--- config.mk ---
export PLATFORM = asap7
export DESIGN_NAME = fp_add_sequencer
export DESIGN_NICKNAME = d
export VERILOG_FILES = /design/src/rtl/floatingpointpkg.sv /design/src/rtl/fp_result_fifo.sv /design/src/rtl/fp_add_sequencer.sv
export SDC_FILE = /design/constraint.sdc
export NUM_CORES = 1
export LEC_CHECK = 0
export ABC_AREA = 1
export BUFFER_PORTS_ARGS = -buffer_cell BUFx2_ASAP7_75t_R
export CORE_UTILIZATION = 45
export CORNER = TC
export DETAILED_ROUTE_END_ITERATION = 12
export GPL_TIMING_DRIVEN = 1
export PLACE_DENSITY_LB_ADDON = 0.2
export SLEW_MARGIN = 5
export SYNTH_ARGS = -nofsm -noshare
export SYNTH_HDL_FRONTEND = slang
export SYNTH_HIERARCHICAL = 1
export SYNTH_MINIMUM_KEEP_SIZE = 0
export SYNTH_SLANG_ARGS = --single-unit
export TNS_END_PERCENT = 100
--- constraint.sdc ---
# times in ps, capacitances in fF
create_clock -name Clock -period 960 [get_ports Clock]
set_input_delay 144 -clock Clock [delete_from_list [all_inputs] [get_ports Clock]]
set_output_delay 144 -clock Clock [all_outputs]
set_load 10 [all_outputs]
--- src/rtl/floatingpointpkg.sv ---
// floatingpointpkg: shared float types, adder result record and sequencer states.
package floatingpointpkg;
   typedef logic [31:0] float;
   typedef struct packed {
      float res;
      logic zero;
      logic inf;
      logic nan;
   } fp_result_t;
   typedef enum logic [1:0] {IDLE, ISSUE, WAIT_CLR, WAIT_DONE} seq_state_t;
endpackage

--- src/rtl/fp_result_fifo.sv ---
// fp_result_fifo: small FIFO of adder results; the head stays visible after draining.
module fp_result_fifo
   import floatingpointpkg::*;
#(
   parameter int DEPTH = 4
) (
   input  logic                   Clock,
   input  logic                   ResetN,
   input  logic                   Push,
   input  logic                   Pop,
   input  fp_result_t             PushData,
   output fp_result_t             Head,
   output logic                   Full,
   output logic                   Empty,
   output logic [$clog2(DEPTH):0] Count
);
   localparam int AW = $clog2(DEPTH);
   localparam int CW = AW + 1;
   fp_result_t mem [DEPTH];
   logic [AW-1:0] wrPtr, rdPtr, prevPtr;
   logic doPop;
   assign Empty = Count == '0;
   assign Full = Count == CW'(DEPTH);
   assign doPop = Pop & ~Empty;
   assign prevPtr = rdPtr - AW'(1);
   // once drained, keep presenting the most recently popped entry
   assign Head = Empty ? mem[prevPtr] : mem[rdPtr];
   always_ff @(posedge Clock or negedge ResetN) begin
      if (!ResetN) begin
         wrPtr <= '0;
         rdPtr <= '0;
         Count <= '0;
         for (int i = 0; i < DEPTH; i++) mem[i] <= '0;
      end else begin
         if (Push) begin
            mem[wrPtr] <= PushData;
            wrPtr <= wrPtr + AW'(1);
         end
         if (doPop) rdPtr <= rdPtr + AW'(1);
         Count <= Count + CW'(Push) - CW'(doPop);
      end
   end
endmodule

--- src/rtl/fp_add_sequencer.sv ---
// fp_add_sequencer: drives the FloatingPointAdder Go/Ready handshake one op at a time
// and queues results; owns the adder reset and a completion watchdog.
module fp_add_sequencer
   import floatingpointpkg::*;
#(
   parameter int DEPTH = 4,
   parameter int TIMEOUT = 64
) (
   input  logic Clock,
   input  logic ResetN,
   input  logic InValid,
   output logic InReady,
   input  float InA,
   input  float InB,
   output float AddendA,
   output float AddendB,
   output logic Go,
   output logic AdderReset,
   input  logic AdderReady,
   input  float AdderResult,
   input  logic AdderZero,
   input  logic AdderInf,
   input  logic AdderNan,
   output logic OutValid,
   input  logic OutReady,
   output float OutResult,
   output logic OutZero,
   output logic OutInf,
   output logic OutNan,
   output logic Timeout
);
   localparam int CW = $clog2(DEPTH) + 1;
   localparam int WW = $clog2(TIMEOUT + 1);
   seq_state_t state, nextState;
   logic [1:0] resetSync;
   logic [WW-1:0] wdog;
   logic [CW-1:0] count;
   logic full, empty, push, pop, accept, expire;
   fp_result_t head;
   assign AdderReset = resetSync[1];
   always_ff @(posedge Clock or negedge ResetN) begin
      if (!ResetN) resetSync <= 2'b11;
      else resetSync <= {resetSync[0], 1'b0};
   end
   always_comb begin
      InReady = (state == IDLE) & ~AdderReset & (count < CW'(DEPTH));
      accept = InValid & InReady;
      Go = state == ISSUE;
      // only a Ready rising after WAIT_CLR saw it low belongs to this op
      push = (state == WAIT_DONE) & AdderReady;
      expire = ((state == WAIT_CLR) | (state == WAIT_DONE)) & ~push & (wdog == WW'(TIMEOUT - 1));
      nextState = state;
      unique case (state)
         IDLE:      nextState = accept ? ISSUE : IDLE;
         ISSUE:     nextState = WAIT_CLR;
         WAIT_CLR:  nextState = expire ? IDLE : (AdderReady ? WAIT_CLR : WAIT_DONE);
         WAIT_DONE: nextState = (push | expire) ? IDLE : WAIT_DONE;
      endcase
   end
   always_ff @(posedge Clock or negedge ResetN) begin
      if (!ResetN) state <= IDLE;
      else state <= nextState;
   end
   always_ff @(posedge Clock or negedge ResetN) begin
      if (!ResetN) begin
         AddendA <= '0;
         AddendB <= '0;
         wdog <= '0;
         Timeout <= 1'b0;
      end else begin
         if (accept) begin
            AddendA <= InA;
            AddendB <= InB;
         end
         wdog <= accept ? '0 : (state != IDLE ? wdog + WW'(1) : wdog);
         if (expire) Timeout <= 1'b1;
      end
   end
   assign pop = OutValid & OutReady;
   assign OutValid = ~empty;
   assign OutResult = head.res;
   assign OutZero = head.zero;
   assign OutInf = head.inf;
   assign OutNan = head.nan;
   fp_result_fifo #(.DEPTH(DEPTH)) u_fifo (
      .Clock(Clock),
      .ResetN(ResetN),
      .Push(push),
      .Pop(pop),
      .PushData('{res: AdderResult, zero: AdderZero, inf: AdderInf, nan: AdderNan}),
      .Head(head),
      .Full(full),
      .Empty(empty),
      .Count(count)
   );
   assert property (@(posedge Clock) disable iff (!ResetN) !(push && full));
endmodule

# == Word level (Yosys, flattened, before mapping) ==
# Cells that the tools add are included.
# totals
word_cells,78
mem_bits_ro,0
ram_bits,0
reg_bits,223
mem_count,0
latch_bits,0
# op_classes
n_mul,0
shifts,0
magnitude_cmp,5
reduce_logical,5
bitwise,16
n_addsub,6
muxes,17
div_mod_pow,0
n_eq_ne,4
# op_table
operator,count
35-bit 2-to-1 mux,6
35-bit binary-select mux with 2-bit select,2
140-bit bitwise mux,1
35-bit demux with 2-bit select,1
7-bit 2-to-1 mux,2
"3-bit greater-or-equal comparator, second input constant",3
2-bit NOT with 3-bit output,3
1-bit bitwise AND,8
2-bit one-hot mux with 4 select lines,1
"7-bit by 1-bit adder with 7-bit output, second input constant",1
"7-bit by 6-bit equality test with 1-bit output, second input constant",1
"2-bit by 1-bit adder with 2-bit output, second input constant",2
"2-bit equality test, second input constant",2
2-bit 2-to-1 mux,2
2-bit nonzero test,2
3-bit by 1-bit adder with 3-bit output,1
3-bit zero test,1
"3-bit by 1-bit < comparator with 1-bit output, second input constant",1
"3-bit < comparator, second input constant",1
1-bit NOT,3
3-bit by 1-bit subtractor with 3-bit output,1
"2-bit by 1-bit equality test with 1-bit output, second input constant",1
2-bit zero test,1
1-bit 2-to-1 mux,2
other kinds (3),4

# == Depth between registers and ports, before layout ==
# Gate-level depths: netlist of the first run.
# logic_depth
ltp_word,8
mapped_depth,12
ltp_nobuf,10

# == Cells and area by module ==
# The synthesis of the first run kept the hierarchy.
# modules_own_cells
mod,seq_area_each_um2,cells_per_inst,n_inst,area_per_inst_um2
fp_result_fifo,55.725,1193,1,146.602
fp_add_sequencer,28.810,338,1,49.878

# == Least setup slack after synthesis of the first run ==
# Ideal clock, no wire load.
# synth_timing
path_kind,reg-to-reg
start,register u_fifo.Count[1]
end,register u_fifo.Count[1]
arrival_ps,403.1
slack_ps,534.0
path_stages_with_launch,13
setup_ps,22.9
required_time_ps,937.1
n_path_buf,2
path_cell_list,DFFASRHQNx1 > NAND2x1 > NOR2x1 > BUFx6f > BUFx4f > INVx1 > AND2x2 > INVx1 > NOR2x1 > NOR2x1 > AND2x2 > FAx1 > INVx1
# synth_between
elab_chain_cells,5
elab_cells_between_ends,6
cone_classes,add/sub (2); bitwise (3); reduce/logical (1)
# synth_lines
item,line_no,source
"start, declared",fp_result_fifo.sv:15,output logic [$clog2(DEPTH):0] Count
"start signal, assigned",fp_result_fifo.sv:40,Count <= Count + CW'(Push) - CW'(doPop);
3-bit zero test,fp_result_fifo.sv:22,assign Empty = Count == '0;
via empty,fp_add_sequencer.sv:38,"logic full, empty, push, pop, accept, expire;"
1-bit NOT,fp_add_sequencer.sv:80,assign OutValid = ~empty;
via OutValid,fp_add_sequencer.sv:24,"output logic OutValid,"
1-bit bitwise AND,fp_add_sequencer.sv:79,assign pop = OutValid & OutReady;
via pop,fp_add_sequencer.sv:38,
1-bit bitwise AND,fp_result_fifo.sv:24,assign doPop = Pop & ~Empty;
3-bit by 1-bit subtractor with 3-bit output,fp_result_fifo.sv:40,
# The timed path passes the listed nets, and every way through them passes these cells.
# A chain may end at the register's enable or synchronous reset.

# == Worst setup path after layout of the first run ==
# layout_timing
start,register u_fifo.rdPtr[0]
end,output OutResult[16]
# layout_between
elab_chain_cells,6
elab_cells_between_ends,10
cone_classes,add/sub (1); mux (7); bitwise (2)
# layout_lines
item,line_no,source
"start, declared",fp_result_fifo.sv:20,"logic [AW-1:0] wrPtr, rdPtr, prevPtr;"
"start signal, assigned",fp_result_fifo.sv:39,if (doPop) rdPtr <= rdPtr + AW'(1);
2-bit by 1-bit subtractor with 2-bit output,fp_result_fifo.sv:25,assign prevPtr = rdPtr - AW'(1);
2-bit NOT with 3-bit output (not written as such),fp_result_fifo.sv:27,assign Head = Empty ? mem[prevPtr] : mem[rdPtr];
35-bit binary-select mux with 2-bit select,fp_result_fifo.sv:27,
35-bit 2-to-1 mux (not written as such) (2 in a row),fp_result_fifo.sv:27,
35-bit 2-to-1 mux *,fp_result_fifo.sv:27,
"end, declared",fp_add_sequencer.sv:26,"output float OutResult,"
# Every way passes the cells marked *; elsewhere a longest branch is shown, timed or not. The select of a mux whose other input is x is not followed.

==> results.sh, run 1 <==
export IMPL_crit_path_frequent_cell="NOR2x1"
export IMPL_grt_overflow_total=0
export IMPL_cts_tree="done"
export IMPL_crit_family="buffers and inverters"
export IMPL_hold_buffers=0
export IMPL_die_h_um=22.9
export IMPL_die_area_sq_um=524
export IMPL_cp_arrival_ps=603
export IMPL_violations="slew limit"
export IMPL_die_x_um=22.9
export IMPL_slowest_stage="BUFx3"
export IMPL_clk_pin_slew_ps=15
export IMPL_period_needed_ps=747
export IMPL_fillers=2379
export IMPL_clkSinkCount=223
export IMPL_finalHoldViolCount=0
export IMPL_syn_inst=1529
export IMPL_grt_usage_pct=9.33
export IMPL_run_status="finished, violations left"
export IMPL_dp_cells=2030
export IMPL_hp_class="input pin to async pin"
export IMPL_grt_pass1_wl_mm=6.43
export IMPL_root_buffer="BUFx4"
export IMPL_ys_warn_count=33
export IMPL_layout_commonest_cell="NOR2x1"
export IMPL_report_final_slew_viol_count=34
export IMPL_cts_setup_buffers=0
export IMPL_clock_latency_ps=101
export IMPL_cp_cell_sequence="BUFx6f, BUFx3, NOR2x1, NOR2x1, NOR2x1, OAI21x1, NAND2x1, BUFx2"
export IMPL_final_nets=2013
export IMPL_gp_congestion=0.550
export IMPL_firstDrtPassIters=6
export IMPL_final_period_utilization_pct=77.9
export IMPL_first_global_vias=12500
export IMPL_drt_iter0_drc=226
export IMPL_drive_above_1_share_pct=20.2
export IMPL_maxSlewHeadroom_pct=-4.97
export IMPL_crit_path_end_kind="output port"
export IMPL_critical_path_class="register to output port"
export IMPL_wl_per_cell_um=1.97
export IMPL_max_freq_ghz=1.34
export IMPL_crit_buf_inv=3
export IMPL_drv_cap=0
export IMPL_avgSynthCellArea_sq_um=0.128
export IMPL_crit_fanout=127
export IMPL_cts_path_max_buffers=3
export IMPL_synthToLayoutAreaGrowth_pct=15.0
export IMPL_io_buffer_count=207
export IMPL_powerDensity_mw_per_mm2=9660
export IMPL_start_util_pct=45.3
export IMPL_worstSetupStartpointType="register"
export IMPL_vias=13300
export IMPL_ant_nets=0
export IMPL_fin_cells=2075
export IMPL_diodes=0
export IMPL_drc=0
export IMPL_post_cts_resized=0
export IMPL_p_leak_nw=140
export IMPL_rsz0062_at_grt="no"
export IMPL_finalSetupViolations=0
export IMPL_htreeDepth=1
export IMPL_final_setup_tns_ps=0
export IMPL_core_sq_um=433
export IMPL_skew_ps=7.34
export IMPL_tightestPinTransition_ps=336
export IMPL_ir_drop_mv=4.85
export IMPL_syn_cell_area_sq_um=196
export IMPL_numCtsBuffers=29
export IMPL_routed_wl_mm=4.08
export IMPL_layout_common_cells="314 x NOR2x1, 223 x DFFASRHQNx1, 223 x TIEHIx1, 215 x BUFx2, 208 x INVx1"
export IMPL_dp_hpwl_mm=2.56
export IMPL_avgViaCountPerCell=6.40
export IMPL_ioPinCount=208
export IMPL_worst_ep_required_time_ps=816
export IMPL_fp_row_count=77
export IMPL_cp_slowest_stage_delay_ps=118
export IMPL_grt_max_degree=136
-- power breakdown --
group	leakage, nW	switching [mW]	total [mW]	internal [mW]
Combinational	90.7	0.870	1.35	0.480
Sequential	41.2	0.125	0.609	0.484
Clock	8.52	0.0973	0.221	0.124
-- cell type report --
type / instances / area [sq um] / area share, %
Clock buffer: 43 / 6.42 / 2.84
Clock inverter: 1 / 0.0729 / 0.0323
Inverter: 213 / 9.42 / 4.17
Multi-Input combinational cell: 993 / 93.8 / 41.5
Sequential cell: 223 / 84.5 / 37.4
Tap cell: 154 / 4.49 / 1.99
Tie cell: 224 / 9.80 / 4.34
Timing Repair Buffer: 224 / 17.2 / 7.63
-- metal layers --
metal  global-route usage (%)  wire, um
M2                       21.2      1600
M3                       18.1      1890
M4                       4.39       459
M5                       2.30       133
M6                          0         0
M7                     0.0638         3
-- worst reg2reg max path, stage by stage (launching register included) --
cell and delay, ps:
DFFASRHQNx1 75, INVx1 31, AND3x1 56, AND3x1 130, BUFx3 104, NOR2x1 44, AO21x1 28
-- path summary, 6_finish.rpt --
path                       slack, ps            start  depth (start not counted)              to
hold / removal                    39           ResetN                          1  u_fifo/mem[22]
setup reg to reg                 484         state[1]                          6  u_fifo/mem[88]
min in group Clock                47     resetSync[0]                          1    resetSync[1]
hold reg to reg                   47     resetSync[0]                          1    resetSync[1]
setup / recovery                 213  u_fifo/rdPtr[0]                          8   OutResult[16]
max in group asynchronous        672           ResetN                          3    resetSync[1]
-- through the flow --
step / worst slack (ps) / util [%] / power [mW] / hold slack (ps) / instance area, sq um
final: 213 / 52.1 / 2.18 / 38.7 / 226
after global routing: 195 / 52.1 / 2.27 / 40.8 / 226
after CTS: 245 / 52.0 / 2.19 / 45.2 / 225
after detailed placement: 362 / 50.5 / 1.97 / 48.3 / 219
after global placement: 369 / 50.5 / 1.96 / 47.7 / 219
after floorplan: 543 / - / 1.78 / 46.6 / 206
-- state kept, by name, summed over array words and instances (netlist names) --
name	count
resetSync	2
u_fifo/rdPtr	2
Timeout	1
u_fifo/Count	3
AddendA	32
u_fifo/wrPtr	2
AddendB	32
wdog	7
u_fifo/mem	140
state	2
No activity file was read; power rests on OpenSTA's default activity.
==> run 2, diff against run 1 <==
==> constraint.sdc (replaced) <==
# times in ps, capacitances in fF
create_clock -name Clock -period 730 [get_ports Clock]
set_input_delay 109.5 -clock Clock [delete_from_list [all_inputs] [get_ports Clock]]
set_output_delay 109.5 -clock Clock [all_outputs]
set_load 10 [all_outputs]
==> run 2 against run 1 <==
Compared with the run above:
- the run now ends clean
- final cell count rose by 0.34%
- critical path depth fell by 1
- via count rose by 0.47%
- sequential cell count did not move
- global-route usage barely moved
- clock power rose by 46%
- first-iteration DRC count rose by 27%
- clock-buffer cell count rose by 6
- sequential power rose by 32%
- critical path type unchanged
==> results.sh, run 2 (synthesis gave the netlist of run 1 again) <==
export IMPL_run_status="finished clean"
export IMPL_die_area_sq_um=524
export IMPL_max_freq_ghz=1.63
export IMPL_fin_worst_hold_slack_ps=19.2
export IMPL_skew_ps=7.17
export IMPL_root_buffer="BUFx4"
export IMPL_grt_usage_pct=9.33
export IMPL_htreeDepth=1
export IMPL_cts_setup_buffers=0
export IMPL_cts_path_max_buffers=3
export IMPL_worstSetupStartpointType="register"
export IMPL_routed_wl_mm=4.06
export IMPL_ant_nets=0
export IMPL_die_x_um=22.9
export IMPL_die_h_um=22.9
export IMPL_cp_slowest_stage_delay_ps=88
export IMPL_period_needed_ps=615
export IMPL_pre_cts_slack_ps=220
export IMPL_report_final_slew_viol_count=0
export IMPL_first_global_vias=12700
export IMPL_ir_drop_mv=6.33
export IMPL_clock_latency_ps=101
export IMPL_final_setup_worst_slack_ps=115
export IMPL_powerDensity_mw_per_mm2=12800
export IMPL_crit_family="buffers and inverters"
export IMPL_finalHoldViolCount=0
export IMPL_fillers=2392
export IMPL_reg2reg_slack_ps=293
export IMPL_top_regs="u_fifo/mem (140), AddendA (32), AddendB (32)"
export IMPL_r2r_cells=11
export IMPL_gp_congestion=0.559
export IMPL_core_sq_um=433
export IMPL_clk_pin_slew_ps=15
export IMPL_grt_overflow_total=0
export IMPL_hp_class="input pin to async pin"
export IMPL_firstDrtPassIters=4
export IMPL_fp_row_count=77
export IMPL_start_util_pct=45.3
export IMPL_post_cts_resized=0
export IMPL_synthToLayoutAreaGrowth_pct=15.4
export IMPL_drc=0
export IMPL_crit_buf_inv=3
export IMPL_clkSinkCount=223
export IMPL_fin_area_sq_um=227
export IMPL_tightestPinTransition_ps=271
export IMPL_wl_per_cell_um=1.95
export IMPL_post_route_util_pct=52.3
export IMPL_vias=13300
export IMPL_io_buffer_count=207
export IMPL_wl_m4_um=475
export IMPL_grt_max_degree=115
export IMPL_ioPinCount=208
export IMPL_final_nets=2014
export IMPL_slowest_stage="BUFx3"
export IMPL_p_leak_nw=142
export IMPL_grt_pass1_wl_mm=6.46
export IMPL_rsz0062_at_grt="no"
export IMPL_avgViaCountPerCell=6.41
export IMPL_cts_tree="done"
export IMPL_m2_length_mm=1.58
export IMPL_drt_iter0_drc=286
export IMPL_largest_reg_flops=140
export IMPL_drive_above_1_share_pct=20.5
export IMPL_worstReg2RegStart="u_fifo/Count[1]"
export IMPL_layout_commonest_cell="NOR2x1"
export IMPL_critical_path_class="register to output port"
export IMPL_diodes=0
export IMPL_finalSetupViolations=0
export IMPL_worst_ep_required_time_ps=621
export IMPL_top_register="u_fifo/mem"
export IMPL_maxSlewHeadroom_pct=15.5
export IMPL_dp_cells=2031
export IMPL_dp_hpwl_mm=2.62
export IMPL_crit_fanout=38
export IMPL_layout_common_cells="314 x NOR2x1, 223 x DFFASRHQNx1, 223 x TIEHIx1, 216 x BUFx2, 208 x INVx1"
export IMPL_final_period_utilization_pct=84.3
export IMPL_power_total_mw=2.90
export IMPL_numCtsBuffers=29
export IMPL_cp_arrival_ps=506
export IMPL_crit_path_frequent_cell="BUFx3"
export IMPL_dpl_cell_area_sq_um=219
export IMPL_drv_cap=0
export IMPL_route_m3_wl_mm=1.88
export IMPL_fin_cells=2082
export IMPL_final_setup_tns_ps=0
export IMPL_cp_cell_sequence="BUFx3, AND2x2, BUFx3, AOI21x1, OAI21x1, NAND2x1, BUFx2"
export IMPL_crit_path_end_kind="output port"
export IMPL_r2r_end="u_fifo/Count[2]"
## run 2: cell type report
class / instances / area [sq um] / share of cell area [%]
clock buffer: 49 / 7.49 / 3.31
clock inverter: 1 / 0.0729 / 0.0322
inverter: 213 / 9.42 / 4.16
multi-input combinational: 993 / 93.8 / 41.4
sequential: 223 / 84.5 / 37.3
tap: 154 / 4.49 / 1.98
tie: 224 / 9.80 / 4.32
timing repair buffer: 225 / 17.0 / 7.51
## run 2: report_power, final
part,internal [mW],switching (mW),total [mW],leakage [nW]
combinational,0.634,1.14,1.78,90.3
sequential,0.636,0.168,0.804,41.2
clock,0.192,0.131,0.323,10.0
## run 2: how the worst max path moves through the flow
stage | startpoint | endpoint | slack [ps] | depth (start not counted)
after floorplan | u_fifo/Count[1] | u_fifo/Count[1] | 313 | 12
after global placement | u_fifo/rdPtr[1] | OutResult[27] | 223 | 7
after detailed placement | u_fifo/rdPtr[1] | OutInf | 220 | 7
after CTS | u_fifo/rdPtr[1] | OutInf | 106 | 7
after global routing | u_fifo/rdPtr[1] | OutInf | 90 | 7
final | u_fifo/rdPtr[1] | OutResult[18] | 115 | 7
## run 2: worst reg2reg max path, delay by kind of cell, from the launching register on
kind	cells	stage delay (ps)
XOR/XNOR	1	39
adder cells (fa/ha/maj)	1	19
buffers and inverters	3	151
flip-flops	1	74
AND/OR/NAND/NOR	6	139
## run 2: metal layers
layer / GRT usage (%) / vias to the layer above
M1: - / 5251
M2: 21.3 / 7332
M3: 18.0 / 633
M4: 4.46 / 123
M5: 2.18 / 2
M6: 0 / 0
M7: 0 / -
## run 2: repair_timing
action / 4_1_cts / 5_1_grt
hold buffers: 0 / 1
setup endpoints to repair: 0 / 0
endpoints found under the hold margin: 0 / 2
==> run 3, diff against run 2 <==
==> constraint.sdc (replaced) <==
# times in ps, capacitances in fF
create_clock -name Clock -period 630 [get_ports Clock]
set_input_delay 94.5 -clock Clock [delete_from_list [all_inputs] [get_ports Clock]]
set_output_delay 94.5 -clock Clock [all_outputs]
set_load 10 [all_outputs]
==> run 3 against run 2 <==
Compared with the run above:
- largest power group unchanged
- setup slack worse by 71 ps
- combinational power rose by 15%
- via count grew 1.0%
- die area stayed put
- largest cell class unchanged
- critical endpoint is now OutResult[27]
- wire length increased by 2.1%
- non-clock buffer count up 4
- design area grew 0.85%
- critical path depth did not move
- worst hold slack got worse by 14 ps
- clock-buffer cell count fell by 1
- sequential power up 16%
==> results.sh, run 3 (synthesis gave the netlist of run 1 again) <==
export IMPL_drt_iter0_drc=193
export IMPL_p_int_mw=1.71
export IMPL_crit_family="buffers and inverters"
export IMPL_crit_start="u_fifo/rdPtr[1]"
export IMPL_grt_use_m3_pct=18.6
export IMPL_crit_buf_inv=3
export IMPL_cp_cell_sequence="BUFx6f, AND2x2, INVx2, OAI21x1, OAI21x1, NAND2x1, BUFx2"
export IMPL_layout_commonest_cell="NOR2x1"
export IMPL_finalSetupViolations=0
export IMPL_vias=13500
export IMPL_root_buffer="BUFx4"
export IMPL_clk_pin_slew_ps=17
export IMPL_powerDensity_mw_per_mm2=14900
export IMPL_grt_max_degree=103
export IMPL_drv_cap=0
export IMPL_die_x_um=22.9
export IMPL_crit_path_frequent_cell="OAI21x1"
export IMPL_report_final_slew_viol_count=0
export IMPL_grt_usage_pct=9.49
export IMPL_routed_wl_mm=4.15
export IMPL_firstDrtPassIters=4
export IMPL_avgViaCountPerCell=6.45
export IMPL_synthToLayoutAreaGrowth_pct=16.4
export IMPL_core_sq_um=433
export IMPL_reg2reg_slack_ps=197
export IMPL_io_buffer_count=207
export IMPL_crit_fanout=27
export IMPL_switching_share_pct=49.6
export IMPL_path_depth=7
export IMPL_r2r_end="u_fifo/Count[2]"
export IMPL_fin_worst_hold_slack_ps=5.14
export IMPL_grt_overflow_total=0
export IMPL_cts_tree="done"
export IMPL_worstReg2RegStart="u_fifo/Count[1]"
export IMPL_skew_ps=8.21
export IMPL_gp_congestion=0.561
export IMPL_wl_per_cell_um=1.99
export IMPL_period_needed_ps=586
export IMPL_first_global_vias=12700
export IMPL_finalHoldViolCount=0
export IMPL_run_status="finished clean"
export IMPL_cp_arrival_ps=491
export IMPL_maxSlewHeadroom_pct=23.1
export IMPL_dp_hpwl_mm=2.70
export IMPL_crit_path_end_kind="output port"
export IMPL_layout_common_cells="314 x NOR2x1, 223 x DFFASRHQNx1, 223 x TIEHIx1, 208 x INVx1, 208 x BUFx2"
export IMPL_die_area_sq_um=524
export IMPL_p_seq_share_pct=27.4
export IMPL_rsz0062_at_grt="no"
export IMPL_diodes=0
export IMPL_critical_path_class="register to output port"
export IMPL_htreeDepth=1
export IMPL_r2r_cells=11
export IMPL_final_period_utilization_pct=93.0
export IMPL_fp_row_count=77
export IMPL_ant_nets=0
export IMPL_clock_latency_ps=103
export IMPL_power_frac_clock_pct=12.2
export IMPL_max_freq_ghz=1.71
export IMPL_gr_usage_m2_pct=21.6
export IMPL_start_util_pct=45.3
export IMPL_largest_reg_flops=140
export IMPL_post_route_util_pct=52.7
export IMPL_drive_above_1_share_pct=20.8
export IMPL_p_leak_nw=145
export IMPL_ioPinCount=208
export IMPL_top_register="u_fifo/mem"
export IMPL_final_setup_tns_ps=0
export IMPL_tightestPinTransition_ps=246
export IMPL_power_switching_mw=1.69
export IMPL_numCtsBuffers=29
export IMPL_worstSetupStartpointType="register"
export IMPL_worstSetupEndpoint="OutResult[27]"
export IMPL_ir_drop_mv=6.60
export IMPL_pwr_share_comb_pct=60.3
export IMPL_grt_use_m4_pct=4.11
export IMPL_drc=0
export IMPL_grt_busiest_layer="M2"
export IMPL_fillers=2353
export IMPL_die_h_um=22.9
export IMPL_clkSinkCount=223
export IMPL_cts_path_max_buffers=3
export IMPL_hp_class="input pin to async pin"
export IMPL_grt_pass1_wl_mm=6.55
export IMPL_multi_input_area_sq_um=93.8
export IMPL_cp_slowest_stage_delay_ps=89
export IMPL_worst_ep_required_time_ps=536
export IMPL_final_nets=2018
export IMPL_seq_area_sq_um=84.5
export IMPL_slowest_stage="INVx2"
export IMPL_top_regs="u_fifo/mem (140), AddendA (32), AddendB (32)"
[run 3: cell count changes in the layout (fill, tap and decap cells not counted), sizes merged]
cell,previous run,this run
INV,214,218
BUF,274,277
[run 3: timing repair]
item                      4_1_cts  5_1_grt
gates resized for setup         0        0
setup buffers                   0        0
hold buffers                    0        1
hold endpoints to repair        0       44
[run 3: worst register-to-register path, stage delays in order (launching register included)]
cell,delay (ps)
DFFASRHQNx1,74
NAND2x1,25
NOR2x1,23
BUFx3,95
INVx1,34
AND2x2,34
INVx1,18
NOR2x1,15
NOR2x1,18
AND2x2,25
FAx1,19
XOR2x2,39
[run 3: worst min path at each step]
stage          slack, ps  cells after the start    startpoint             end
3_3_place_gp          48                      1  resetSync[0]    resetSync[1]
4_1_cts                2                      1        ResetN  u_fifo/mem[20]
3_5_place_dp          49                      1  resetSync[0]    resetSync[1]
5_1_grt                3                      2        ResetN  u_fifo/mem[20]
2_1_floorplan         47                      1  resetSync[0]    resetSync[1]
6_report               5                      2        ResetN  u_fifo/mem[20]
[run 3: layer usage]
metal	part of all wire, %	wire length [um]
M7	0	0
M5	3.4	142
M3	47	1940
M2	39	1610
M4	11	462
M6	0	0
[run 3: power by group through the flow]
| stage | sequential (mW) | combinational, mW | clock, mW |
|---|---|---|---|
| finish | 0.933 | 2.05 | 0.416 |
| global route | 0.949 | 2.15 | 0.436 |
| CTS | 0.934 | 2.06 | 0.421 |
| detailed placement | 0.941 | 2.06 | 0 |
| global placement | 0.941 | 2.05 | 0 |
| floorplan | 0.916 | 1.80 | 0 |
[run 3: cell type report]
| type | count | area share, % |
|---|---|---|
| clock buffer | 48 | 3.61 |
| clock inverter | 5 | 0.159 |
| inverter | 213 | 4.12 |
| multi-input combinational | 993 | 41.0 |
| sequential | 223 | 37.0 |
| tap | 154 | 1.96 |
| tie | 224 | 4.29 |
| timing repair buffer | 229 | 7.83 |
[run 3: through the flow]
stage / cell area [sq um] / power, mW / setup slack, ps / instances
floorplan: 206 / 2.72 / 213 / 1750
global placement: 219 / 2.99 / 150 / 2034
detailed placement: 219 / 3.00 / 147 / 2034
CTS: 228 / 3.42 / 33.0 / 2087
global route: 229 / 3.53 / 18.2 / 2089
finish: 229 / 3.40 / 44.2 / 2089
